## config.mk

```make
export PLATFORM = ihp-sg13g2
export DESIGN_NAME = id_ex_reg
export DESIGN_NICKNAME = d
export VERILOG_FILES = /design/src/rtl/id_ex_reg.sv
export SDC_FILE = /design/constraint.sdc
export NUM_CORES = 1
export LEC_CHECK = 0
export BUFFER_PORTS_ARGS = -buffer_cell sg13g2_buf_2
export CAP_MARGIN = 20
export CORE_UTILIZATION = 55
export CTS_BUF_LIST = sg13g2_buf_2
export CTS_CLUSTER_DIAMETER = 80
export DETAILED_ROUTE_END_ITERATION = 16
export PLACE_DENSITY = 0.89
export SYNTH_ARGS = -nofsm -noshare
export SYNTH_HDL_FRONTEND = slang
export SYNTH_SLANG_ARGS = --single-unit
```

## constraint.sdc

```tcl
create_clock -name clk -period 3.8 [get_ports clk]
set_clock_uncertainty 0.05 [all_clocks]
set_input_delay 0.76 -clock clk [delete_from_list [all_inputs] [get_ports clk]]
set_output_delay 0.76 -clock clk [all_outputs]
set_load 0.005 [all_outputs]
```

## src/rtl/id_ex_reg.sv

```systemverilog
// ID/EX pipeline register with bubble insertion, operand forwarding muxes and perf counters.
// Latency: 1 cycle ID -> EX fields; operands combinational from registered state and fwd selects.
// Backpressure: hold freezes all state; stall/flush load a bubble; no ready handshake.
module id_ex_reg #(
    parameter int XLEN  = 32,
    parameter int CNT_W = 16
) (
    input  logic             clk,
    input  logic             rst,
    input  logic             hold,
    input  logic             stall,
    input  logic             flush,
    input  logic             id_valid,
    input  logic [4:0]       id_rs1,
    input  logic [4:0]       id_rs2,
    input  logic [4:0]       id_rd,
    input  logic [1:0]       id_inst,
    input  logic [XLEN-1:0]  id_rs1_data,
    input  logic [XLEN-1:0]  id_rs2_data,
    input  logic [XLEN-1:0]  id_imm,
    input  logic             id_use_imm,
    input  logic [1:0]       fwd_A,
    input  logic [1:0]       fwd_B,
    input  logic [XLEN-1:0]  exmem_alu,
    input  logic [XLEN-1:0]  mem_result,
    input  logic [XLEN-1:0]  wb_result,
    output logic             ex_valid,
    output logic [4:0]       ex_rs1,
    output logic [4:0]       ex_rs2,
    output logic [4:0]       ex_rd,
    output logic [1:0]       ex_inst,
    output logic [XLEN-1:0]  ex_op_a,
    output logic [XLEN-1:0]  ex_op_b,
    output logic [XLEN-1:0]  ex_store_data,
    output logic [CNT_W-1:0] bubble_cnt,
    output logic [CNT_W-1:0] flush_cnt
);

    logic [XLEN-1:0] rs1_data_q;
    logic [XLEN-1:0] rs2_data_q;
    logic [XLEN-1:0] imm_q;
    logic            use_imm_q;
    logic [XLEN-1:0] fwd_a_val;
    logic [XLEN-1:0] fwd_b_val;

    function automatic logic [CNT_W-1:0] sat_inc(input logic [CNT_W-1:0] c);
        return (&c) ? c : c + 1'b1;
    endfunction

    always_ff @(posedge clk) begin
        if (rst) begin
            ex_valid   <= 1'b0;
            ex_rs1     <= '0;
            ex_rs2     <= '0;
            ex_rd      <= '0;
            ex_inst    <= '0;
            rs1_data_q <= '0;
            rs2_data_q <= '0;
            imm_q      <= '0;
            use_imm_q  <= 1'b0;
            bubble_cnt <= '0;
            flush_cnt  <= '0;
        end else if (!hold) begin
            if (flush || stall || !id_valid) begin
                ex_valid   <= 1'b0;
                ex_rs1     <= '0;
                ex_rs2     <= '0;
                ex_rd      <= '0;
                ex_inst    <= '0;
                rs1_data_q <= '0;
                rs2_data_q <= '0;
                imm_q      <= '0;
                use_imm_q  <= 1'b0;
            end else begin
                ex_valid   <= 1'b1;
                ex_rs1     <= id_rs1;
                ex_rs2     <= id_rs2;
                // No write-back means no rd, so the forwarding unit's rd!=0 check blocks it
                ex_rd      <= (id_inst == 2'b00) ? 5'd0 : id_rd;
                ex_inst    <= (id_rd == 5'd0) ? 2'b00 : id_inst;
                rs1_data_q <= id_rs1_data;
                rs2_data_q <= id_rs2_data;
                imm_q      <= id_imm;
                use_imm_q  <= id_use_imm;
            end
            if (flush)
                flush_cnt <= sat_inc(flush_cnt);
            else if (stall)
                bubble_cnt <= sat_inc(bubble_cnt);
        end
    end

    always_comb begin
        case (fwd_A)
            2'b00:   fwd_a_val = rs1_data_q;
            2'b01:   fwd_a_val = exmem_alu;
            2'b10:   fwd_a_val = mem_result;
            default: fwd_a_val = wb_result;
        endcase
        case (fwd_B)
            2'b00:   fwd_b_val = rs2_data_q;
            2'b01:   fwd_b_val = exmem_alu;
            2'b10:   fwd_b_val = mem_result;
            default: fwd_b_val = wb_result;
        endcase
    end

    assign ex_op_a       = fwd_a_val;
    assign ex_op_b       = use_imm_q ? imm_q : fwd_b_val;
    assign ex_store_data = fwd_b_val;

endmodule

```

==> impl_metrics.csv, run 1 <==
group,metric,value,unit
worst_setup_path,path_class,"input port to output port",
cts,clk_pin_slew_worst_paths,0.06,ns
timing,drv_fanout,1,
synth,synth_most_common_cell,"dfrbpq_1",
worst_setup_path,r2r.worst_path.cells,5,
timing,setup_violations,0,
grt,grt_pass1_vias,8010,
synth,synth_top_cell_area_share,49.12,%
die,die_w,198.3,um
die,ios,366,
cts,clockBufferDepth,3,
worst_setup_path,worstPathRequired,2.99,ns
routing,routed_wl,41580,um
synth,yosys_warnings,1,
timing,rsz0062_at_grt,"no",
cts,htreeDepth,5,
placement,port_buffers,365,
die,die_height,198.3,um
outcome,failed_checks,"max-fanout violations",
worst_setup_path,critPathSlowestCell,"mux4_1",
timing,fmax,363.4,MHz
worst_hold_path,hold_start,"ex_valid$_SDFFE_PP0N_",
placement,place_area,19050,um2
synth,synth_cell_types,30,
worst_setup_path,path_max_fanout,8,
routing,first_pass_iters,5,
cts,cts_setup_buffers,0,
layout,syn_to_final_growth,33.43,%
routing,vias,7896,
synth,synth_area,14660,um2
worst_setup_path,crit_top_cell,"buf_2",
flow_run,drv_cap,0,
power,sw_frac_of_total,18.63,%
power,power_frac_clock,21.1,%
cts,cts_tree,"built",
routing,drtIter0Drc,593,
routing,drc,0,
synth,synth_area_leaders,"dfrbpq_1 49%, mux4_1 17%, a22oi_1 8.3%, nor2_1 6.3%, mux2_1 4.6%",
layout,drive_gt1_share,32.72,%
power,power_frac_comb,12.4,%
grt,antenna_found_initial,0,
worst_setup_path,end_kind,"output port",
grt,track_usage,13.57,%
outcome,status,"finished, violations left",
synth,synth_common_cells,"147 x dfrbpq_1, 128 x nor2_1, 112 x a22oi_1, 64 x mux4_1, 45 x buf_1",
synth,synth_top_cell_by_area,"dfrbpq_1",
power,ir_worst_vdd,2.001,mV
power,switchingPower,0.0005903,W
worst_setup_path,rr_startpoint,"bubble_cnt[7]$_SDFFE_PP0P_",
placement,place.gp.congestion,0.5528,
worst_setup_path,worstPathCellList,"buf_2, buf_2, buf_1, mux4_1, mux2_1, buf_2",
grt,grt_pass1_wl,60440,um
die,die-area,39320,um2
timing,fin_crit_sh,72.42,%
placement,hpwl,34630,um
timing,slew_headroom,81.91,%
power,seqPwrFrac,66.6,%
cts,cts_buffers,49,
worst_setup_path,worstReg2RegEnd,"bubble_cnt[0]$_SDFFE_PP0P_",
power,power.internal,0.002578,W
synth,synth_seq_area_share,49.12,%
die,rows,42,
timing,period_needed,2.752,ns
synth,ys_ff_latch,147,
worst_setup_path,reg2reg_slack,2.33,ns
timing,worst_slew_pin_slew,0.4535,ns
power,p_per_area,162.0,nW/um2
power,p_total,0.003169,W
die,nWellTaps,0,
routing,ant_nets,0,
die,initial_core_util,56.76,%
worst_setup_path,start_kind,"input port",
worst_setup_path,cp.buffers_inverters,4,
routing,wl_per_cell,31.86,um
layout,fin_nets,1514,
power,p_leak,522.5,nW
worst_setup_path,crit_arrival,1.94,ns
timing,hold_viol_final,0,
cts,clk_latency,0.45,ns
cts,cts-root-buf,"buf_2",
cts,cts.repair.resized,0,
worst_hold_path,hold_path_end,"ex_valid$_SDFFE_PP0N_",
worst_hold_path,holdCritPathClass,"flop to flop",
grt,grt_max_degree,17,
worst_setup_path,max_stage_delay,0.31,ns
timing,fin_tns_setup,0,ns
cts,cts_hold_buffers,0,
grt,overflow,0,
die,core,25830,um2
synth,synth_area_per_cell,20.45,um2
routing,via_per_inst,6.051,
cts,clock-sinks,147,
layout,design_area,19570,um2
layout,antenna_cells,0,
worst_hold_path,holdPathStages,2,
layout,fillers,1059,
worst_setup_path,crit_family,"buffers and inverters",
synth,synth_cells,717,
timing,maxSlewViolCount,0,
synth,synth_ff_type,"dfrbpq_1",
==> metal layers <==
metal / vias to the layer above / GRT usage (%) / share of wire (%) / routed length (um)
Metal3: 269 / 21.30 / 45 / 18720
Metal2: 3720 / 34.31 / 51 / 21130
Metal1: 3907 / - / - / -
Metal5: - / 0 / 0 / 0
Metal4: 0 / 0 / 4.2 / 1732
==> cell usage in the layout (no fill, tap or decap), drive strengths merged, types with 3 or more instances in the layout <==
master / n
nand2: 10
and4: 6
and2: 5
a221oi: 3
nor4: 7
a21oi: 32
or2: 3
buf: 501
dfrbpq: 147
or3: 5
nor2b: 9
mux4: 64
inv: 27
nand3: 10
nor2: 128
nand3b: 3
a22oi: 112
mux2: 37
tiehi: 147
nand4: 10
o21ai: 13
and3: 5
nor3: 17
==> cell families (layout without fill, tap and decap cells) <==
logic type / count (synthesis) / in the layout / synth area share [%]
flip-flops: 147 / 147 / 49.12
other: 1 / 147 / 0.04951
AO/OA/AOI/OAI: 160 / 160 / 11.37
multiplexers: 101 / 101 / 21.21
buffers and inverters: 86 / 528 / 4.889
AND/OR/NAND/NOR: 222 / 222 / 13.35
==> layout make-up <==
class / instances / area, um2 / area share, %
timing repair buffer: 452 / 3968 / 20.28
clock buffer: 49 / 444.5 / 2.272
inverter: 14 / 76.20 / 0.3895
sequential: 147 / 7201 / 36.80
clock inverter: 13 / 70.76 / 0.3616
tie: 147 / 1067 / 5.453
multi-input combinational: 483 / 6739 / 34.44
==> how the worst max path moves through the flow <==
stage,from,to,cells after the start
floorplan,fwd_B[0],ex_op_b[10],4
global placement,fwd_B[1],ex_op_b[25],6
detailed placement,fwd_B[1],ex_op_b[25],6
CTS,fwd_B[1],ex_op_b[25],6
global route,fwd_B[1],ex_op_b[25],6
finish,fwd_B[1],ex_op_b[25],6
==> state kept, by name, indices dropped and copies added (netlist names) <==
signal,flops
rs2_data_q,32
ex_rd,5
bubble_cnt,16
ex_rs2,5
rs1_data_q,32
flush_cnt,16
ex_valid,1
imm_q,32
ex_inst,2
ex_rs1,5
use_imm_q,1
==> per-stage QoR <==
stage | setup WS, ns | util (%) | cells | hold slack (ns)
CTS | 1.048 | 75.74 | 1305 | 0.2759
global placement | 1.075 | 73.75 | 1243 | 0.2565
finish | 1.048 | 75.74 | 1305 | 0.2738
floorplan | 1.450 | - | 863 | 0.2413
global route | 0.9844 | 75.74 | 1305 | 0.2984
detailed placement | 1.049 | 73.75 | 1243 | 0.2589
==> worst register-to-register path: cells and delay by family (launching register included) <==
kind | cells | stage delay (ns)
flip-flops | 1 | 0.24
AO/OA/AOI/OAI | 1 | 0.10
buffers and inverters | 1 | 0.23
AND/OR/NAND/NOR | 3 | 0.73
==> power by group through the flow <==
stage	sequential, W	combinational (W)	clock [W]
2_1_floorplan	0.00214	0.000191	0
6_report	0.00211	0.000392	0.000667
3_3_place_gp	0.00215	0.000372	0
4_1_cts	0.00211	0.000384	0.000664
3_5_place_dp	0.00215	0.000383	0
5_1_grt	0.00211	0.000417	0.000738
Power figures use the tool's default switching activity.
==> run 2: changes to the inputs <==
--- a/config.mk
+++ b/config.mk
@@ -5,13 +5,14 @@
 export SDC_FILE = /design/constraint.sdc
 export NUM_CORES = 1
 export LEC_CHECK = 0
+export ABC_AREA = 1
 export BUFFER_PORTS_ARGS = -buffer_cell sg13g2_buf_2
 export CAP_MARGIN = 20
-export CORE_UTILIZATION = 55
+export CORE_UTILIZATION = 51
 export CTS_BUF_LIST = sg13g2_buf_2
 export CTS_CLUSTER_DIAMETER = 80
 export DETAILED_ROUTE_END_ITERATION = 16
-export PLACE_DENSITY = 0.89
+export PLACE_DENSITY = 0.84
 export SYNTH_ARGS = -nofsm -noshare
 export SYNTH_HDL_FRONTEND = slang
 export SYNTH_SLANG_ARGS = --single-unit
==> constraint.sdc (replaced) <==
create_clock -name clk -period 2.7 [get_ports clk]
set_clock_uncertainty 0.05 [all_clocks]
set_input_delay 0.54 -clock clk [delete_from_list [all_inputs] [get_ports clk]]
set_output_delay 0.54 -clock clk [all_outputs]
set_load 0.005 [all_outputs]
==> run 2 against run 1 <==
  * The flow still finishes with violations (max-fanout violations)
  * Worst hold slack worse by 0.042 ns
  * Sequential power up 41%
  * Global-route usage up 0.19 points
  * Non-clock buffer count up 32
  * Register-to-register slack worse by 2.0 ns
  * Largest power group unchanged
==> impl_metrics.csv, run 2 <==
group,metric,value,unit
worst_setup_path,path_max_fanout,8,
grt,grt_max_degree,17,
routing,first_pass_iters,4,
synth,synth_common_cells,"212 x a22oi_1, 147 x dfrbpq_1, 142 x nor2_1, 127 x nand2_1, 76 x buf_1",
timing,fin_crit_sh,88.52,%
outcome,failed_checks,"max-fanout violations",
layout,antenna_cells,0,
synth,synth_compound_area_share,18.04,%
layout,final_common_cell,"buf_2",
worst_setup_path,start_kind,"flop",
power,p_leak,571.8,nW
flow_run,drv_cap,0,
routing,drtIter0Drc,572,
die,core,27070,um2
layout,largestRegisters,"imm_q: 32 flops, rs1_data_q: 32 flops, rs2_data_q: 32 flops",
synth,synth_area,14210,um2
layout,post-route-util,71.66,%
synth,synth_ff_type,"dfrbpq_1",
die,rows,43,
routing,wl_per_cell,28.67,um
routing,vias,8899,
timing,fin_tns_setup,0,ns
timing,period_needed,2.390,ns
synth,synth_top_cell_by_area,"dfrbpq_1",
synth,synth_most_common_cell,"a22oi_1",
synth,synth_cell_types,26,
synth,synth_top_cell_area_share,50.70,%
synth,synth_seq_area_share,50.70,%
cts,clockBufferDepth,3,
grt,antenna_found_initial,0,
routing,ant_nets,0,
timing,fmax,418.4,MHz
synth,synth_comb_area_leader,"simple AND/OR/NAND/NOR gates",
synth,yosys_warnings,1,
synth,muxShareOfSynthArea,4.088,%
grt,overflow,0,
die,ios,366,
cts,cts_buffers,49,
synth,synth-simple-area-share,20.58,%
cts,htreeDepth,5,
layout,syn_to_final_growth,36.51,%
cts,clk_latency,0.44,ns
timing,setup_violations,0,
power,ir_worst_vdd,2.523,mV
die,die_w,201.9,um
timing,hold_viol_final,0,
placement,hpwl,36440,um
cts,clock-sinks,147,
synth,synth-xor-area-share,1.124,%
outcome,status,"finished, violations left",
timing,rsz0062_at_grt,"no",
cts,cts_hold_buffers,0,
die,die_height,201.9,um
placement,port_buffers,365,
die,initial_core_util,52.50,%
die,die-area,40780,um2
synth,synth_area_leaders,"dfrbpq_1 51%, a22oi_1 16%, nor2_1 7.3%, nand2_1 6.5%, mux2_1 4.1%",
routing,via_per_inst,5.855,
layout,drive_gt1_share,29.01,%
cts,cts-root-buf,"buf_2",
power,p_total,0.004431,W
synth,ys_ff_latch,147,
timing,maxSlewViolCount,0,
grt,grt_pass1_vias,8791,
layout,final_cell_mix,"421 x buf_2, 212 x a22oi_1, 147 x dfrbpq_1, 147 x tiehi, 142 x nor2_1",
worst_setup_path,worstPathRequired,2.97,ns
cts,clk_pin_slew_worst_paths,0.07,ns
die,nWellTaps,0,
grt,track_usage,13.75,%
synth,synth_area_per_cell,15.67,um2
cts,cts.repair.resized,0,
cts,cts_setup_buffers,0,
worst_setup_path,path_class,"flop to flop",
timing,slew_headroom,72.37,%
worst_hold_path,holdCritPathClass,"input port to flop",
routing,routed_wl,43580,um
cts,cts_tree,"built",
power,p_per_area,228.4,nW/um2
worst_setup_path,crit_arrival,2.66,ns
layout,fin_nets,1729,
layout,regArea,7201,um2
grt,grt_pass1_wl,64330,um
worst_setup_path,end_kind,"flop",
timing,worst_slew_pin_slew,0.6928,ns
placement,place.gp.congestion,0.6283,
layout,multiInputGateArea,6234,um2
timing,drv_fanout,1,
layout,fillers,1363,
synth,synth_cells,907,
routing,drc,0,
-- run 2: cell types whose count changed after synthesis, sizes merged, moves of 7 or more --
cell	change
xnor2	+11
o21ai	-7
nand2	+120
inv	+12
a22oi	+100
nand3	+44
nand4	-8
mux4	-64
a21oi	-9
nor2	+23
buf	+7
-- run 2: cell families (layout without fill, tap and decap cells) --
family	Yosys count	after routing
xor gates and xnor gates	11	11
other	1	147
muxes	32	32
buffers and inverters	105	572
and+or+nand+nor	370	370
AOI/OAI and AO/OA	241	241
DFF	147	147
-- run 2: layer usage --
| metal | global-route usage [%] | part of all wire, % | up-vias | routed length [um] |
|---|---|---|---|---|
| Metal5 | 0 | 0.055 | - | 24 |
| Metal1 | - | - | 4421 | - |
| Metal3 | 20.81 | 43 | 380 | 18900 |
| Metal4 | 0.6384 | 5.7 | 4 | 2495 |
| Metal2 | 35.26 | 51 | 4094 | 22160 |
-- run 2: worst paths after layout --
check                                           startpoint                    endpoint  slack (ns)  depth (start not counted)
worst max register to register  bubble_cnt[1]$_SDFFE_PP0P_  bubble_cnt[5]$_SDFFE_PP0P_        0.31                         12
worst max-delay path            bubble_cnt[1]$_SDFFE_PP0P_  bubble_cnt[5]$_SDFFE_PP0P_        0.31                         12
worst min register to register   flush_cnt[5]$_SDFFE_PP0P_   flush_cnt[5]$_SDFFE_PP0P_        0.26                          2
worst min-delay path                             id_imm[8]       imm_q[8]$_SDFFE_PP0N_        0.23                          3
-- run 2: worst max-delay path, stage by stage, from the launching register on --
cell,delay (ns)
dfrbpq_1,0.25
nand2_2,0.10
nor3_2,0.15
nand4_1,0.25
nor3_2,0.21
nand4_1,0.24
nor3_2,0.16
nand3_1,0.29
nand2_2,0.21
inv_8,0.05
buf_1,0.18
nor2_2,0.09
nor2_1,0.06
-- run 2: metrics by stage --
stage | cells | setup slack [ns] | hold slack (ns) | instance area [um2]
after CTS | 1520 | 0.3051 | 0.2095 | 19400
after global placement | 1458 | 0.4853 | 0.2420 | 18890
after global routing | 1520 | 0.09935 | 0.1646 | 19400
final | 1520 | 0.3099 | 0.2322 | 19400
after detailed placement | 1458 | 0.3146 | 0.2472 | 18890
after floorplan | 1053 | 0.9650 | 0.2323 | 15270
-- run 2: cell type report --
cell class / count / share of cell area, %
tie: 147 / 5.499
inverter: 26 / 0.8043
multi-input combinational: 654 / 32.13
clock inverter: 13 / 0.3647
sequential: 147 / 37.12
timing repair buffer: 484 / 21.79
clock buffer: 49 / 2.291
-- run 2: report_power, final --
group	switching, W	internal [W]
clock network	0.000543	0.000372
registers	0.0000159	0.00297
logic	0.000290	0.000245
==> run 3: changes to the inputs <==
--- a/config.mk
+++ b/config.mk
@@ -5,7 +5,6 @@
 export SDC_FILE = /design/constraint.sdc
 export NUM_CORES = 1
 export LEC_CHECK = 0
-export ABC_AREA = 1
 export BUFFER_PORTS_ARGS = -buffer_cell sg13g2_buf_2
 export CAP_MARGIN = 20
 export CORE_UTILIZATION = 51
==> run 3 against run 2 <==
  * The flow still finishes with violations (max-fanout violations)
  * Fmax up 12%
  * Setup slack better by 0.25 ns
  * Die area up 2.6%
  * First-iteration DRC count down 26%
  * Routed wire length down 5.2%
  * Sequential power about the same
  * Global-route usage down 1.0 points
  * Highest routed layer is now Metal4
==> impl_metrics.csv, run 3 (synthesis results as in run 1) <==
group,metric,value,unit
outcome,status,"finished, violations left",
outcome,failed_checks,"max-fanout violations",
cts,clk_latency,0.44,ns
power,ir_worst_vdd,3.349,mV
die,die_height,204.6,um
timing,hold_viol_final,0,
grt,grt_max_degree,17,
timing,slew_headroom,79.65,%
routing,wl_metal4,1398,um
flow_run,drv_cap,0,
routing,drc,0,
die,nWellTaps,0,
die,ios,366,
layout,syn_to_final_growth,34.11,%
cts,cts_buffers,49,
worst_setup_path,start_kind,"input port",
timing,worst_slew_pin_slew,0.5102,ns
cts,clockBufferDepth,3,
grt,track_usage,12.71,%
layout,final_common_cell,"buf_2",
layout,drive_gt1_share,32.32,%
routing,first_pass_iters,5,
placement,place.gp.congestion,0.5692,
worst_setup_path,path_max_fanout,8,
layout,fin_nets,1530,
cts,cts_tree,"built",
power,p_per_area,225.9,nW/um2
timing,drv_fanout,1,
layout,fillers,1312,
worst_setup_path,crit_top_cell,"buf_2",
timing,fin_crit_sh,79.25,%
timing,fmax,467.4,MHz
die,die_w,204.6,um
die,die-area,41850,um2
timing,fin_tns_setup,0,ns
routing,routed_wl,41300,um
power,p_leak,640.1,nW
layout,final_cell_mix,"419 x buf_2, 147 x dfrbpq_1, 147 x tiehi, 128 x nor2_1, 112 x a22oi_1",
timing,rsz0062_at_grt,"no",
layout,antenna_cells,0,
layout,largestRegisters,"imm_q: 32 flops, rs1_data_q: 32 flops, rs2_data_q: 32 flops",
placement,placedCellCount,1259,
worst_setup_path,end_kind,"output port",
grt,overflow,0,
die,initial_core_util,52.18,%
placement,hpwl,34770,um
routing,metal2Wirelength,21350,um
timing,period_needed,2.140,ns
worst_setup_path,critPathSlowestCell,"mux4_1",
placement,port_buffers,365,
die,core,28100,um2
routing,wl_metal3,18560,um
timing,timing.hold.ws,0.2333,ns
cts,cts-root-buf,"buf_2",
worst_setup_path,r2r.worst_path.cells,5,
worst_setup_path,worstPathCellList,"buf_2, buf_1, mux4_1, mux2_1, buf_2",
cts,clk_pin_slew_worst_paths,0.07,ns
timing,setup_violations,0,
cts,htreeDepth,5,
worst_hold_path,holdCritPathClass,"input port to flop",
die,rows,44,
grt,antenna_found_initial,0,
worst_setup_path,crit_arrival,1.55,ns
routing,via_per_inst,5.910,
cts,cts_setup_buffers,0,
worst_hold_path,holdPathStages,3,
worst_setup_path,path_class,"input port to output port",
routing,wl_per_cell,31.27,um
cts,cts_hold_buffers,0,
worst_setup_path,worstPathRequired,2.11,ns
grt,grt_pass1_vias,8022,
routing,vias,7807,
cts,clock-sinks,147,
timing,maxSlewViolCount,0,
grt,grt_pass1_wl,60120,um
worst_setup_path,max_stage_delay,0.35,ns
cts,cts.repair.resized,0,
routing,drtIter0Drc,425,
layout,fin_cells,1321,
routing,ant_nets,0,
[run 3: changes by cell type in the layout (fill, tap and decap cells not counted), moves of 10 or more]
cell     previous run  this run
nand3_1            54        10
nand2_1           127        10
inv_1              37        27
buf_1             109        98
xnor2_1            11         0
a22oi_1           212       112
mux4_1              0        64
nor2_1            142       128
[run 3: critical path, delay by kind of cell]
kind     cells  cell delay (ns)
buf+inv      3             0.53
mux          2             0.48
[run 3: metrics by stage]
stage          worst slack, ns  utilization [%]  power, W  cell area (um2)
2_1_floorplan           0.7900                -  0.003283            15720
3_3_place_gp            0.6074            68.15  0.003549            19150
3_5_place_dp            0.5459            68.15  0.003564            19150
4_1_cts                 0.5641            69.98  0.004436            19670
5_1_grt                 0.5135            69.98  0.004579            19670
6_report                0.5603            69.98  0.004443            19670
[run 3: layout make-up]
| cell class | count | area, um2 | share of cell area, % |
|---|---|---|---|
| inverter | 14 | 76.20 | 0.3875 |
| tie | 147 | 1067 | 5.425 |
| timing repair buffer | 468 | 4068 | 20.68 |
| multi-input combinational | 483 | 6739 | 34.27 |
| clock buffer | 49 | 444.5 | 2.260 |
| clock inverter | 13 | 70.76 | 0.3598 |
| sequential | 147 | 7201 | 36.62 |
[run 3: worst paths after layout]
kind / from / end / slack, ns
hold reg to reg: bubble_cnt[10]$_SDFFE_PP0P_ / bubble_cnt[10]$_SDFFE_PP0P_ / 0.28
setup / recovery: fwd_B[0] / ex_op_b[27] / 0.56
hold / removal: id_inst[1] / ex_inst[1]$_SDFFE_PP0N_ / 0.23
setup reg to reg: bubble_cnt[7]$_SDFFE_PP0P_ / bubble_cnt[0]$_SDFFE_PP0P_ / 1.11
[run 3: per-layer routing]
| metal | global-route usage, % | up-vias | part of all wire, % |
|---|---|---|---|
| Metal5 | 0 | - | 0 |
| Metal4 | 0.4582 | 0 | 3.4 |
| Metal3 | 20.12 | 187 | 45 |
| Metal2 | 31.51 | 3677 | 52 |
| Metal1 | - | 3943 | - |
[run 3: where the power goes]
group          internal, W  total, W  switching, W
Combinational     0.000302  0.000555      0.000253
Clock             0.000372  0.000919      0.000546
Sequential         0.00296   0.00297     0.0000119
Total              0.00363   0.00444      0.000811
